The PDK used here is IHP SG13G2 with a modified .lib file: the timing, capacitance and power values were changed, while the .lef, .gds and wire RC files are unchanged. All results below are for the modified .lib, and differ from what the original PDK gives.

$ cat src/rtl/maxpool_stream.sv
// Streaming KxK max-pool (K = 2 or 3, stride K) over a row-major signed
// pixel stream. Horizontal maxima are reduced on the fly; a row buffer
// indexed by window column folds the K rows of each window together.
module maxpool_stream #(
  parameter int DATA_WIDTH = 16,
  parameter int MAX_COLS   = 256,
  parameter int ROW_W      = 16,
  localparam int COL_W     = $clog2(MAX_COLS + 1)
) (
  input  logic                  clk,
  input  logic                  rst,
  input  logic                  start,
  input  logic [COL_W-1:0]      cfg_cols,
  input  logic [ROW_W-1:0]      cfg_rows,
  input  logic                  cfg_pool,
  input  logic                  cfg_relu,
  input  logic [DATA_WIDTH-1:0] s_data,
  input  logic                  s_valid,
  output logic                  s_ready,
  output logic [DATA_WIDTH-1:0] m_data,
  output logic                  m_valid,
  input  logic                  m_ready,
  output logic                  m_last,
  output logic                  busy,
  output logic                  done
);

  localparam int BUF_D = (MAX_COLS / 2 > 0) ? MAX_COLS / 2 : 1;
  localparam int IDX_W = (BUF_D > 1) ? $clog2(BUF_D) : 1;
  localparam int CW1   = COL_W + 1;
  localparam int RW1   = ROW_W + 1;

  typedef enum logic [1:0] {IDLE, RUN, FLUSH} state_t;

  state_t state_q, state_d;

  // latched frame configuration
  logic [COL_W-1:0] cols_q, cols_d;
  logic [ROW_W-1:0] rows_q, rows_d;
  logic             k3_q, k3_d;
  logic             relu_q, relu_d;

  // position counters
  logic [COL_W-1:0] col_q, col_d;
  logic [ROW_W-1:0] row_q, row_d;
  logic [1:0]       hpos_q, hpos_d;
  logic [1:0]       vpos_q, vpos_d;
  logic [IDX_W-1:0] wc_q, wc_d;

  // output register control
  logic m_valid_q, m_valid_d;
  logic m_last_q, m_last_d;

  // datapath storage (no reset)
  logic signed [DATA_WIDTH-1:0] hmax_q;
  logic signed [DATA_WIDTH-1:0] m_data_q;
  logic signed [DATA_WIDTH-1:0] rowbuf_q [BUF_D];

  logic signed [DATA_WIDTH-1:0] pix, hcur, bufrd, comb;
  logic [1:0]     kv, km1;
  logic           s_hs, m_hs, hdone, vdone, row_end, last_px, emit, last_win;
  logic [CW1-1:0] col_plus_k;
  logic [RW1-1:0] row_plus_k;

  function automatic logic signed [DATA_WIDTH-1:0] smax(
    input logic signed [DATA_WIDTH-1:0] a,
    input logic signed [DATA_WIDTH-1:0] b
  );
    return (a > b) ? a : b;
  endfunction

  function automatic logic signed [DATA_WIDTH-1:0] relu(
    input logic signed [DATA_WIDTH-1:0] x,
    input logic                         en
  );
    return (en && x < 0) ? '0 : x;
  endfunction

  assign s_ready = (state_q == RUN) && !(m_valid_q && !m_ready);
  assign s_hs    = s_valid && s_ready;
  assign m_hs    = m_valid_q && m_ready;
  assign m_valid = m_valid_q;
  assign m_last  = m_last_q;
  assign m_data  = m_data_q;

  // window geometry and the horizontal/vertical reduction path
  always_comb begin
    kv         = k3_q ? 2'd3 : 2'd2;
    km1        = k3_q ? 2'd2 : 2'd1;
    pix        = s_data;
    hdone      = (hpos_q == km1);
    vdone      = (vpos_q == km1);
    row_end    = ((col_q + COL_W'(1)) == cols_q);
    last_px    = row_end && ((row_q + ROW_W'(1)) == rows_q);
    col_plus_k = {1'b0, col_q} + CW1'(kv);
    row_plus_k = {1'b0, row_q} + RW1'(kv);
    // no further complete window fits to the right / below this one
    last_win   = (col_plus_k >= {1'b0, cols_q}) && (row_plus_k >= {1'b0, rows_q});
    hcur       = (hpos_q == 2'd0) ? pix : smax(hmax_q, pix);
    bufrd      = rowbuf_q[wc_q];
    comb       = (vpos_q == 2'd0) ? hcur : smax(bufrd, hcur);
    emit       = s_hs && hdone && vdone;
  end

  // next-state for configuration, counters and output-register control
  always_comb begin
    cols_d    = cols_q;
    rows_d    = rows_q;
    k3_d      = k3_q;
    relu_d    = relu_q;
    col_d     = col_q;
    row_d     = row_q;
    hpos_d    = hpos_q;
    vpos_d    = vpos_q;
    wc_d      = wc_q;
    m_valid_d = m_valid_q;
    m_last_d  = m_last_q;

    if (state_q == IDLE && start) begin
      cols_d = cfg_cols;
      rows_d = cfg_rows;
      k3_d   = cfg_pool;
      relu_d = cfg_relu;
      col_d  = '0;
      row_d  = '0;
      hpos_d = '0;
      vpos_d = '0;
      wc_d   = '0;
    end

    if (s_hs) begin
      if (row_end) begin
        col_d  = '0;
        row_d  = row_q + ROW_W'(1);
        hpos_d = '0;
        wc_d   = '0;
        vpos_d = vdone ? 2'd0 : vpos_q + 2'd1;
      end else begin
        col_d  = col_q + COL_W'(1);
        hpos_d = hdone ? 2'd0 : hpos_q + 2'd1;
        wc_d   = hdone ? wc_q + IDX_W'(1) : wc_q;
      end
    end

    if (emit) begin
      m_valid_d = 1'b1;
      m_last_d  = last_win;
    end else if (m_hs) begin
      m_valid_d = 1'b0;
      m_last_d  = 1'b0;
    end
  end

  // FSM next state and status outputs
  always_comb begin
    state_d = state_q;
    done    = 1'b0;
    busy    = (state_q != IDLE);
    case (state_q)
      IDLE:    if (start) state_d = RUN;
      RUN:     if (s_hs && last_px) state_d = FLUSH;
      FLUSH: begin
        if (!m_valid_q || m_ready) begin
          state_d = IDLE;
          done    = 1'b1;
        end
      end
      default: state_d = IDLE;
    endcase
  end

  // FSM state register
  always_ff @(posedge clk) begin
    if (rst) state_q <= IDLE;
    else     state_q <= state_d;
  end

  // control registers: configuration, counters, output valid/last
  always_ff @(posedge clk) begin
    if (rst) begin
      cols_q    <= '0;
      rows_q    <= '0;
      k3_q      <= 1'b0;
      relu_q    <= 1'b0;
      col_q     <= '0;
      row_q     <= '0;
      hpos_q    <= '0;
      vpos_q    <= '0;
      wc_q      <= '0;
      m_valid_q <= 1'b0;
      m_last_q  <= 1'b0;
    end else begin
      cols_q    <= cols_d;
      rows_q    <= rows_d;
      k3_q      <= k3_d;
      relu_q    <= relu_d;
      col_q     <= col_d;
      row_q     <= row_d;
      hpos_q    <= hpos_d;
      vpos_q    <= vpos_d;
      wc_q      <= wc_d;
      m_valid_q <= m_valid_d;
      m_last_q  <= m_last_d;
    end
  end

  // datapath registers: running max, row buffer, output data
  always_ff @(posedge clk) begin
    if (s_hs) hmax_q <= hcur;
    if (s_hs && hdone) rowbuf_q[wc_q] <= comb;
    if (emit) m_data_q <= relu(comb, relu_q);
  end

endmodule

$ cat config.mk
export PLATFORM = ihp-sg13g2
export DESIGN_NAME = maxpool_stream
export DESIGN_NICKNAME = d
export VERILOG_FILES = /design/src/rtl/maxpool_stream.sv
export SDC_FILE = /design/constraint.sdc
export NUM_CORES = 2
export LEC_CHECK = 0
export ABC_AREA = 1
export BUFFER_PORTS_ARGS = -buffer_cell sg13g2_buf_2
export CAP_MARGIN = 20
export CORE_ASPECT_RATIO = 0.8
export CORE_MARGIN = 35
export CORE_UTILIZATION = 42
export DETAILED_ROUTE_END_ITERATION = 8
export LIB_FILES = /design/modified/sg13g2_stdcell_typ_1p20V_25C.lib
export PLACE_DENSITY = 0.67
export SLEW_MARGIN = 20
export SYNTH_ARGS = -nofsm -noshare
export SYNTH_HDL_FRONTEND = slang
export SYNTH_SLANG_ARGS = --single-unit
$ cat constraint.sdc
create_clock -name clk -period 4.2 [get_ports clk]
set_clock_uncertainty 0.2 [all_clocks]
set_input_delay 0.21 -clock clk [delete_from_list [all_inputs] [get_ports clk]]
set_output_delay 0.21 -clock clk [all_outputs]
set_load 0.02 [all_outputs]
$ cat ihp-sg13g2_excerpts/config.mk
# Excerpt of ihp-sg13g2/config.mk
# The design's config.mk overrides what is set with ?=.
export DONT_USE_CELLS += \
sg13g2_lgcp_1 \
sg13g2_sighold \
sg13g2_slgcp_1 \
sg13g2_dfrbp_2
export IO_PLACER_V ?= Metal2
export IO_PLACER_H ?= Metal3
export CORE_MARGIN ?= 17.5
export PLACE_DENSITY ?= 0.65
export MIN_ROUTING_LAYER    ?= Metal2
export MAX_ROUTING_LAYER    ?= Metal5
$ cat ihp-sg13g2_excerpts/tech.lef
# Excerpt of ihp-sg13g2/lef/sg13g2_tech.lef
LAYER Metal1
  TYPE ROUTING ;
  DIRECTION HORIZONTAL ;
  PITCH 0.42 ;
  WIDTH 0.16 ;
END Metal1
LAYER Metal2
  TYPE ROUTING ;
  DIRECTION VERTICAL ;
  PITCH 0.48 ;
  WIDTH 0.20 ;
END Metal2
LAYER Metal3
  TYPE ROUTING ;
  DIRECTION HORIZONTAL ;
  PITCH 0.42 ;
  WIDTH 0.20 ;
END Metal3
LAYER Metal4
  TYPE ROUTING ;
  DIRECTION VERTICAL ;
  PITCH 0.48 ;
  WIDTH 0.20 ;
END Metal4
LAYER Metal5
  TYPE ROUTING ;
  DIRECTION HORIZONTAL ;
  PITCH 0.42 ;
  WIDTH 0.20 ;
END Metal5
# Excerpt of ihp-sg13g2/lef/sg13g2_stdcell.lef
SITE CoreSite
  CLASS CORE ;
  SIZE 0.48 BY 3.78 ;
END CoreSite
$ cat ihp-sg13g2_excerpts/setRC.tcl
# Excerpt of ihp-sg13g2/setRC.tcl
# Resistance in kohm and capacitance in pF, per um of wire. Final timing uses extracted values instead.
set_layer_rc -layer Metal2 -resistance 2.53519E-03 -capacitance 1.69121E-04
set_layer_rc -layer Metal3 -resistance 1.54329E-03 -capacitance 1.82832E-04
set_layer_rc -layer Metal4 -resistance 6.31424E-04 -capacitance 1.66454E-04
set_layer_rc -layer Metal5 -resistance 6.84051E-04 -capacitance 8.57431E-05
set_wire_rc -signal -resistance 2.07259E-03 -capacitance 1.73072E-04
set_wire_rc -clock -resistance 2.48603E-03 -capacitance 1.44812E-04
$ cat ihp-sg13g2_excerpts/modified/cells.lib
/* modified .lib: these are not the original PDK's values */
/* Excerpt of the modified library that the flow read. Cells: for some kinds of gate, the type with
   the most instances after synthesis. Some cells of the worst setup path after synthesis are
   included. Some of that path's arcs have their delay table, with only the index points near the
   path's slews and loads. The other tables are samples, cut to their first index points. Other
   cells, attributes and tables are omitted. */
/* /design/modified/sg13g2_stdcell_typ_1p20V_25C.lib (modified) */
library (sg13g2_stdcell_typ_1p20V_25C) {
  delay_model : table_lookup;
  capacitive_load_unit (1,pf);
  leakage_power_unit : "1pW";
  time_unit : "1ns";
  voltage_unit : "1V";
  nom_voltage : 1.2;
  power_lut_template (POWER_7x7ds1) {
    variable_1 : input_transition_time;
    variable_2 : total_output_net_capacitance;
  }
  lu_table_template (TIMING_DELAY_7x7ds1) {
    variable_1 : input_net_transition;
    variable_2 : total_output_net_capacitance;
  }
  power_lut_template (passive_POWER_7x1ds1) {
    variable_1 : input_transition_time;
  }
  cell (sg13g2_a21oi_1) {
    area : 9.072;
    cell_leakage_power : 127.069;
    pin (Y) {
      direction : "output";
      function : "!((A1*A2)+B1)";
      timing () {
        related_pin : "A1";
        timing_sense : negative_unate;
        timing_type : combinational;
        cell_rise (TIMING_DELAY_7x7ds1) {
          index_1 ("0.0186, 0.0966, 0.174");
          index_2 ("0.001, 0.0234");
          values ( \
            "0.0713035, 0.271629", \
            "0.110425, 0.320966", \
            "0.13184, 0.362447" \
          );
        }
      }
    }
    pin (A1) {
      direction : "input";
      capacitance : 0.0036167;
    }
    pin (A2) {
      direction : "input";
      capacitance : 0.00365939;
    }
    pin (B1) {
      direction : "input";
      capacitance : 0.00345395;
    }
  }
  cell (sg13g2_and3_1) {
    area : 12.7008;
    cell_leakage_power : 261.058;
    pin (X) {
      direction : "output";
      function : "(A*B*C)";
      timing () {
        related_pin : "A";
        timing_sense : positive_unate;
        timing_type : combinational;
        cell_rise (TIMING_DELAY_7x7ds1) {
          index_1 ("0.0186, 0.0966, 0.174");
          index_2 ("0.001, 0.0234");
          values ( \
            "0.131255, 0.241642", \
            "0.177682, 0.288814", \
            "0.21148, 0.324853" \
          );
        }
      }
    }
    pin (A) {
      direction : "input";
      capacitance : 0.00240893;
    }
    pin (B) {
      direction : "input";
      capacitance : 0.00238869;
    }
    pin (C) {
      direction : "input";
      capacitance : 0.00239636;
    }
  }
  cell (sg13g2_buf_16) {
    area : 45.36;
    pin (X) {
      direction : "output";
      function : "A";
      timing () {
        related_pin : "A";
        timing_sense : positive_unate;
        timing_type : combinational;
        cell_rise (TIMING_DELAY_7x7ds1) {
          index_1 ("0.0186, 0.0966, 0.174");
          index_2 ("0.001, 0.3744");
          values ( \
            "0.0559696, 0.129942", \
            "0.09361, 0.168776", \
            "0.118026, 0.195208" \
          );
        }
      }
    }
    pin (A) {
      direction : "input";
      capacitance : 0.0184139;
    }
  }
  cell (sg13g2_buf_8) {
    area : 23.5872;
    cell_leakage_power : 623.421;
    pin (X) {
      direction : "output";
      function : "A";
      timing () {
        related_pin : "A";
        timing_sense : positive_unate;
        timing_type : combinational;
        cell_rise (TIMING_DELAY_7x7ds1) {
          index_1 ("0.0186, 0.0966");
          index_2 ("0.001, 0.1872");
          values ( \
            "0.0558704, 0.128711", \
            "0.0936785, 0.167695" \
          );
        }
        cell_fall (TIMING_DELAY_7x7ds1) {
          index_1 ("0.0186, 0.0966");
          index_2 ("0.001, 0.1872, 0.312");
          values ( \
            "0.0630408, 0.128584, 0.164302", \
            "0.100198, 0.166951, 0.202729" \
          );
        }
      }
      internal_power () {
        related_pin : "A";
        rise_power (POWER_7x7ds1) {
          index_1 ("0.0186, 0.0966, 0.174");
          index_2 ("0.001, 0.1872");
          values ( \
            "0.0287867, 0.032079", \
            "0.0282196, 0.0304978", \
            "0.028574, 0.030021" \
          );
        }
      }
    }
    pin (A) {
      direction : "input";
      capacitance : 0.00925104;
    }
  }
  cell (sg13g2_dfrbpq_1) {
    area : 48.9888;
    cell_leakage_power : 474.78;
    pin (Q) {
      direction : "output";
      function : "IQ";
      timing () {
        related_pin : "CLK";
        timing_sense : non_unate;
        timing_type : rising_edge;
        cell_rise (TIMING_DELAY_7x7ds1) {
          index_1 ("0.0186, 0.0966");
          index_2 ("0.001, 0.0234, 0.039");
          values ( \
            "0.178196, 0.252574, 0.301954", \
            "0.221027, 0.29606, 0.345573" \
          );
        }
      }
    }
    pin (CLK) {
      direction : "input";
      capacitance : 0.00240962;
      internal_power () {
        rise_power (passive_POWER_7x1ds1) {
          index_1 ("0.0186, 0.0966, 0.174");
          values ( \
            "0.00850604, 0.00820859, 0.00822891" \
          );
        }
      }
    }
    pin (D) {
      direction : "input";
      capacitance : 0.00123507;
    }
    pin (RESET_B) {
      direction : "input";
      capacitance : 0.00442539;
    }
    ff (IQ,IQN) {
      clear : "RESET_B'";
      clocked_on : "CLK";
      next_state : "D";
    }
  }
  cell (sg13g2_inv_1) {
    area : 5.4432;
    cell_leakage_power : 83.1642;
    pin (Y) {
      direction : "output";
      function : "!(A)";
    }
    pin (A) {
      direction : "input";
      capacitance : 0.00283878;
    }
  }
  cell (sg13g2_inv_8) {
    area : 18.144;
    pin (Y) {
      direction : "output";
      function : "!(A)";
      timing () {
        related_pin : "A";
        timing_sense : negative_unate;
        timing_type : combinational;
        cell_fall (TIMING_DELAY_7x7ds1) {
          index_1 ("0.0186, 0.0966, 0.174");
          index_2 ("0.001, 0.1872, 0.312");
          values ( \
            "0.0207182, 0.0940087, 0.13929", \
            "0.0404102, 0.153252, 0.202695", \
            "0.0503356, 0.197382, 0.25552" \
          );
        }
      }
    }
    pin (A) {
      direction : "input";
      capacitance : 0.0222262;
    }
  }
  cell (sg13g2_mux2_1) {
    area : 18.144;
    cell_leakage_power : 335.021;
    pin (X) {
      direction : "output";
      function : "(!S*A0)+(S*A1)";
      timing () {
        related_pin : "A0";
        timing_sense : positive_unate;
        timing_type : combinational;
        cell_rise (TIMING_DELAY_7x7ds1) {
          index_1 ("0.0186, 0.0966");
          index_2 ("0.001, 0.0234, 0.039");
          values ( \
            "0.0660981, 0.125182, 0.16232", \
            "0.0958103, 0.155173, 0.192392" \
          );
        }
      }
    }
    pin (A0) {
      direction : "input";
      capacitance : 0.00283616;
    }
    pin (A1) {
      direction : "input";
      capacitance : 0.0029423;
    }
    pin (S) {
      direction : "input";
      capacitance : 0.00515132;
    }
  }
  cell (sg13g2_nand2_1) {
    area : 7.2576;
    cell_leakage_power : 129.993;
    pin (Y) {
      direction : "output";
      function : "!(A*B)";
      timing () {
        related_pin : "A";
        timing_sense : negative_unate;
        timing_type : combinational;
        cell_rise (TIMING_DELAY_7x7ds1) {
          index_1 ("0.0186, 0.0966");
          index_2 ("0.001, 0.0234, 0.039");
          values ( \
            "0.0327139, 0.125079, 0.187338", \
            "0.0629361, 0.186499, 0.250979" \
          );
        }
      }
    }
    pin (A) {
      direction : "input";
      capacitance : 0.00265506;
    }
    pin (B) {
      direction : "input";
      capacitance : 0.00273987;
    }
  }
  cell (sg13g2_nor2_1) {
    area : 7.2576;
    cell_leakage_power : 77.1189;
    pin (Y) {
      direction : "output";
      function : "!(A+B)";
      internal_power () {
        related_pin : "B";
        rise_power (POWER_7x7ds1) {
          index_1 ("0.0186, 0.0966");
          index_2 ("0.001, 0.0234, 0.039");
          values ( \
            "0.0021685, 0.0025741, 0.00257653", \
            "0.00208752, 0.0023282, 0.00236268" \
          );
        }
      }
    }
    pin (A) {
      direction : "input";
      capacitance : 0.00322312;
    }
    pin (B) {
      direction : "input";
      capacitance : 0.0030942;
    }
  }
  cell (sg13g2_nor2b_2) {
    area : 12.7008;
    pin (Y) {
      direction : "output";
      function : "!(A+!B_N)";
      timing () {
        related_pin : "A";
        timing_sense : negative_unate;
        timing_type : combinational;
        cell_rise (TIMING_DELAY_7x7ds1) {
          index_1 ("0.0186, 0.0966");
          index_2 ("0.001, 0.0468");
          values ( \
            "0.0282641, 0.153565", \
            "0.0472009, 0.186064" \
          );
        }
      }
    }
    pin (A) {
      direction : "input";
      capacitance : 0.00601195;
    }
    pin (B_N) {
      direction : "input";
      capacitance : 0.0028413;
    }
  }
  cell (sg13g2_nor3_1) {
    area : 9.072;
    pin (Y) {
      direction : "output";
      function : "!(A+B+C)";
      timing () {
        related_pin : "C";
        timing_sense : negative_unate;
        timing_type : combinational;
        cell_rise (TIMING_DELAY_7x7ds1) {
          index_1 ("0.0186, 0.0966, 0.174");
          index_2 ("0.001, 0.0234");
          values ( \
            "0.0505724, 0.235431", \
            "0.0735338, 0.262494", \
            "0.0886859, 0.290395" \
          );
        }
      }
    }
    pin (A) {
      direction : "input";
      capacitance : 0.00319164;
    }
    pin (B) {
      direction : "input";
      capacitance : 0.0032036;
    }
    pin (C) {
      direction : "input";
      capacitance : 0.00307269;
    }
  }
  cell (sg13g2_o21ai_1) {
    area : 9.072;
    cell_leakage_power : 200.091;
    pin (Y) {
      direction : "output";
      function : "!((A1+A2)*B1)";
      timing () {
        related_pin : "A1";
        timing_sense : negative_unate;
        timing_type : combinational;
        cell_rise (TIMING_DELAY_7x7ds1) {
          index_1 ("0.0186, 0.0966, 0.174");
          index_2 ("0.001, 0.0234, 0.039");
          values ( \
            "0.098257, 0.328732, 0.486546", \
            "0.140162, 0.376367, 0.534598", \
            "0.167409, 0.417135, 0.575945" \
          );
        }
      }
    }
    pin (A1) {
      direction : "input";
      capacitance : 0.00337155;
    }
    pin (A2) {
      direction : "input";
      capacitance : 0.0033406;
    }
    pin (B1) {
      direction : "input";
      capacitance : 0.00320963;
    }
  }
  cell (sg13g2_tiehi) {
    area : 7.2576;
    cell_leakage_power : 62.1307;
    pin (L_HI) {
      direction : "output";
      function : "1";
    }
  }
  cell (sg13g2_xnor2_1) {
    area : 14.5152;
    cell_leakage_power : 169.447;
    pin (Y) {
      direction : "output";
      function : "!(A^B)";
      timing () {
        related_pin : "A";
        timing_sense : non_unate;
        timing_type : combinational;
        cell_rise (TIMING_DELAY_7x7ds1) {
          index_1 ("0.0186, 0.0966, 0.174");
          index_2 ("0.001, 0.0234");
          values ( \
            "0.0446048, 0.15286", \
            "0.067189, 0.179238", \
            "0.0812187, 0.202021" \
          );
        }
      }
    }
    pin (A) {
      direction : "input";
      capacitance : 0.00680237;
    }
    pin (B) {
      direction : "input";
      capacitance : 0.00615686;
    }
  }
}
Results with the modified .lib:
The excerpt's cells in the synthesized netlist

Cells by type:

| cell                          | count | total area (um^2) |
|---|---|---|
| nor2_1                        | 6163  | 44728.6 |
| nor3_1                        | 2296  | 20829.3 |
| dfrbpq_1                      | 2154  | 105521.9 |
| buf_8                         | 525   | 12383.3 |
| inv_1                         | 332   | 1807.1 |
| a21oi_1                       | 313   | 2839.5 |
| buf_16                        | 183   | 8300.9 |
| nand2_1                       | 97    | 704.0 |
| xnor2_1                       | 64    | 929.0 |
| nor2b_2                       | 17    | 215.9 |
| mux2_1                        | 13    | 235.9 |
| o21ai_1                       | 10    | 90.7 |
| and3_1                        | 8     | 101.6 |
| inv_8                         | 4     | 72.6 |
| tiehi                         | 1     | 7.3 |
| types not in the excerpt (22) | 2896  | 39518.5 |
| all cells                     | 15076 | 238286.0 |

Slew, load and delay along the worst setup path after synthesis

OpenSTA, ideal clock, no wires.

Kind: flip-flop to flip-flop
Clock arrival at the launching flip-flop: 0.0000 ns

Arcs:

| cell          | timing arc | edges        | slew at the input (ns) | fanout | load capacitance (pF) | cell delay (ns) |
|---|---|---|---|---|---|---|
| dfrbpq_1      | CLK to Q   | rise to rise | 0.0000                 | 1      | 0.0187                | 0.2267 |
| buf_16        | A to X     | rise to rise | 0.0971                 | 4      | 0.0602                | 0.1057 |
| inv_8         | A to Y     | rise to fall | 0.0322                 | 4      | 0.0454                | 0.0433 |
| buf_16        | A to X     | fall to fall | 0.0334                 | 7      | 0.0907                | 0.0862 |
| buf_16        | A to X     | fall to fall | 0.0332                 | 7      | 0.0907                | 0.0861 |
| buf_16        | A to X     | fall to fall | 0.0332                 | 10     | 0.0415                | 0.0773 |
| buf_8         | A to X     | fall to fall | 0.0242                 | 10     | 0.0423                | 0.0803 |
| buf_8         | A to X     | fall to fall | 0.0314                 | 10     | 0.0363                | 0.0816 |
| buf_8         | A to X     | fall to fall | 0.0294                 | 10     | 0.0312                | 0.0789 |
| nor3_1        | A to Y     | fall to rise | 0.0276                 | 1      | 0.0032                | 0.0909 |
| nor3_1        | C to Y     | rise to fall | 0.0734                 | 1      | 0.0030                | 0.0425 |
| nor3_1        | C to Y     | fall to rise | 0.0335                 | 1      | 0.0032                | 0.0731 |
| (+9 left out) | n/a        | n/a          | n/a                    | n/a    | n/a                   | n/a |
| nor2b_2       | A to Y     | fall to rise | 0.0250                 | 1      | 0.0062                | 0.0441 |
| nor2b_2       | A to Y     | rise to fall | 0.0414                 | 1      | 0.0091                | 0.0340 |
| buf_8         | A to X     | fall to fall | 0.0297                 | 4      | 0.0297                | 0.0784 |
| nor2_2        | B to Y     | fall to rise | 0.0270                 | 1      | 0.0094                | 0.0547 |
| buf_8         | A to X     | rise to rise | 0.0534                 | 3      | 0.0436                | 0.0896 |
| buf_16        | A to X     | rise to rise | 0.0364                 | 10     | 0.0610                | 0.0765 |
| nor2_2        | B to Y     | rise to fall | 0.0298                 | 1      | 0.0091                | 0.0309 |
| buf_8         | A to X     | fall to fall | 0.0443                 | 5      | 0.0635                | 0.0974 |
| buf_16        | A to X     | fall to fall | 0.0397                 | 7      | 0.1267                | 0.0956 |
| buf_16        | A to X     | fall to fall | 0.0399                 | 10     | 0.0572                | 0.0833 |
| nor3_2        | C to Y     | fall to rise | 0.0273                 | 1      | 0.0061                | 0.0662 |
| nor2_2        | B to Y     | rise to fall | 0.0728                 | 1      | 0.0012                | 0.0307 |

Arrival time: 2.4971 ns
Required time: 3.8648 ns
Setup slack: 1.3677 ns

Results with the modified .lib:
==> impl_metrics.env <==
export IMPL_numCtsBuffers=343
export IMPL_worst_setup_path_type="register to register"
export IMPL_cts_sinks=2154
export IMPL_wl_mm=629
export IMPL_status="completed"
export IMPL_final_cell_mix="nor2_1 (6140), nor3_1 (2186), tiehi (2154)"
export IMPL_hold_viol_final=0
export IMPL_crit_top_cell="nor3_1"
export IMPL_final_setup_tns_ns=0
export IMPL_vias_per_cell=5.91
export IMPL_clkTransAtPathRegs_ns=0.03
export IMPL_synth_compound_area_share_pct=1.62
export IMPL_core_area_um2=563000
export IMPL_die_h_um=744
export IMPL_synth_xor_area_share_pct=0.445
export IMPL_clockPowerShare_pct=38.2
export IMPL_r2r_slack_ns=0.20
export IMPL_port_buffers=68
export IMPL_start_util_pct=42.3
export IMPL_p_per_area_nw_per_um2=165
export IMPL_crit_required_ns=4.33
export IMPL_grt_pass1_vias=112000
export IMPL_min_period_ns=4.00
export IMPL_power_net_switching_mw=11.1
export IMPL_initialDrtViolationCount=7280
export IMPL_synth_cells=15100
export IMPL_pwr_share_comb_pct=12.8
export IMPL_muxShareOfSynthArea_pct=0.0990
export IMPL_slew_violations=0
export IMPL_ys_warn_count=1
export IMPL_fmax_mhz=250
export IMPL_ant_nets=0
export IMPL_cts_root_buf="buf_16"
export IMPL_hold_class="register to register"
export IMPL_grt_ovfl_total=0
export IMPL_power_mw=45.9
export IMPL_drt_pass1_iter_count=5
export IMPL_clock_path_buffers=4
export IMPL_synth_flop_cell="dfrbpq_1"
export IMPL_maxCapViolations=0
export IMPL_nWellTaps=0
export IMPL_num_io_pins=69
export IMPL_leakagePower_nw=20300
export IMPL_synth_comb_area_leader="simple AND/OR/NAND/NOR gates"
export IMPL_antenna_found_initial=9
export IMPL_ys_types=37
export IMPL_routedWlPerCell_um=33.2
export IMPL_ys_seq_area_share_pct=44.3
export IMPL_slowest_delay_ns=0.23
export IMPL_path_buf_inv=13
export IMPL_swShare_pct=24.1
export IMPL_syn_avg_cell_area_um2=15.8
export IMPL_p_int_mw=34.8
export IMPL_tritoncts="done"
export IMPL_max_slew_margin_pct=69.9
export IMPL_place_gp_congestion=0.524
export IMPL_yosys_area_share_simple_pct=40.5
export IMPL_dp_hpwl_mm=486
export IMPL_nets=18900
export IMPL_ir_drop_mv=3.77
export IMPL_worst_setup_path_start_kind="register"
export IMPL_antenna_cells=0
export IMPL_layout_cells_non_filler=18900
export IMPL_worstMarginPinSlew_ns=0.756
export IMPL_setup_viol=0
export IMPL_ys_ff_latch=2154
export IMPL_mostFrequentLayoutCell="nor2_1"
export IMPL_htree_num_levels=6
export IMPL_worst_hold_slack_ns=0.126
export IMPL_end_kind="register"
export IMPL_placed_cells=18400
export IMPL_grt_max_degree=9
export IMPL_grt_pass1_wl_mm=902
export IMPL_arrival_ns=4.12
export IMPL_rows=177
export IMPL_finalCritPeriodShare_pct=95.2
export IMPL_grt_usage_pct=11.5
export IMPL_synth_area_um2=238000
export IMPL_crit_slowest_cell="dfrbpq_2"
export IMPL_area_growth_syn_to_layout_pct=16.9
export IMPL_worstSkewPairLatency_ns=0.48
export IMPL_cp_max_fo=8
export IMPL_dieWidth_um=912
export IMPL_post_route_util_pct=49.4
export IMPL_drv_fanout=0
export IMPL_critPathTopFamily="buffers and inverters"
export IMPL_die_area_um2=678000
export IMPL_vias=112000
export IMPL_drive_gt1_share_pct=19.4
export IMPL_drc=0
export IMPL_pwr_share_seq_pct=49.0
==> routing by layer <==
layer   global-route usage [%]  wire length [um]  up-vias
Metal1                       -                 -    56000
Metal2                    24.6            287000    52200
Metal3                    20.9            311000     3588
Metal4                   0.373             28400      113
Metal5                   0.150              3030        -
==> cell families (layout without fill, tap and decap cells) <==
group           after synthesis  after routing
other cells                   1           2154
mux                          13             13
compound gates              397            397
flops                      2154           2154
xor+xnor                     73             73
buf+inv                    1841           3552
simple gates              10600          10600
==> tightest hold or removal path, cell delays in order, from the launching register on <==
cell and delay, ns:
dfrbpq_1 0.20, nor2_1 0.06, nor2_1 0.03
==> Yosys cell counts (all sizes together) (9+ instances only) <==
master	count	share of area [%]
nor2	6229	19
nor3	3877	20
dfrbpq	2154	44
buf	1418	12
inv	423	1.1
nor2b	340	1.3
a21oi	325	1.3
nand2	112	0.36
xnor2	64	0.39
a21o	30	0.16
a22oi	25	0.11
mux2	13	0.099
o21ai	10	0.038
xor2	9	0.055
==> metrics by stage <==
step / setup WS (ns) / instance area [um^2]
after detailed placement: -0.489 / 258000
after floorplan: 1.37 / 254000
after global routing: -0.0306 / 278000
final: 0.202 / 278000
after CTS: 0.000560 / 277000
after global placement: -0.273 / 257000
==> power by group through the flow <==
stage | combinational, mW | sequential [mW] | clock, mW
after floorplan | 4.07 | 22.5 | 0
after global placement | 5.52 | 22.6 | 0
after detailed placement | 5.57 | 22.6 | 0
after CTS | 5.66 | 22.5 | 17.4
after global routing | 6.31 | 22.5 | 18.2
final | 5.89 | 22.5 | 17.5
==> registers in the layout (all words and copies together) (netlist names), 7 cells and up, named ones only <==
signal	cells
col_q	9
cols_q	9
hmax_q	16
m_data	16
row_q	16
rowbuf_q	2048
rows_q	16
wc_q	7
==> layout make-up <==
class,instances,area [um^2]
clock buffers,394,17900
fillers,32200,285000
tie cells,2154,15600
multi-input cells,11100,103000
inverters,423,2540
flip-flops and latches,2154,106000
repair buffers,2735,34300
==> worst paths after layout <==
| kind | from | end | cells after the start |
|---|---|---|---|
| max | register | rowbuf_q[36][12]$_DFFE_PP_ | 26 |
| min | rowbuf_q[122][5]$_DFFE_PP_ | rowbuf_q[122][5]$_DFFE_PP_ | 2 |
| max reg2reg | register | rowbuf_q[36][12]$_DFFE_PP_ | 26 |
| min reg2reg | rowbuf_q[122][5]$_DFFE_PP_ | rowbuf_q[122][5]$_DFFE_PP_ | 2 |
==> repair_timing <==
action / CTS / global route
hold buffers: 98 / 0
hold endpoints to repair: 87 / 0
setup buffers: 3 / 6
resized for setup: 28 / 216
pin swaps: 2 / 10
endpoints found under the setup margin: 1934 / 1919
Power figures use the tool's default switching activity.
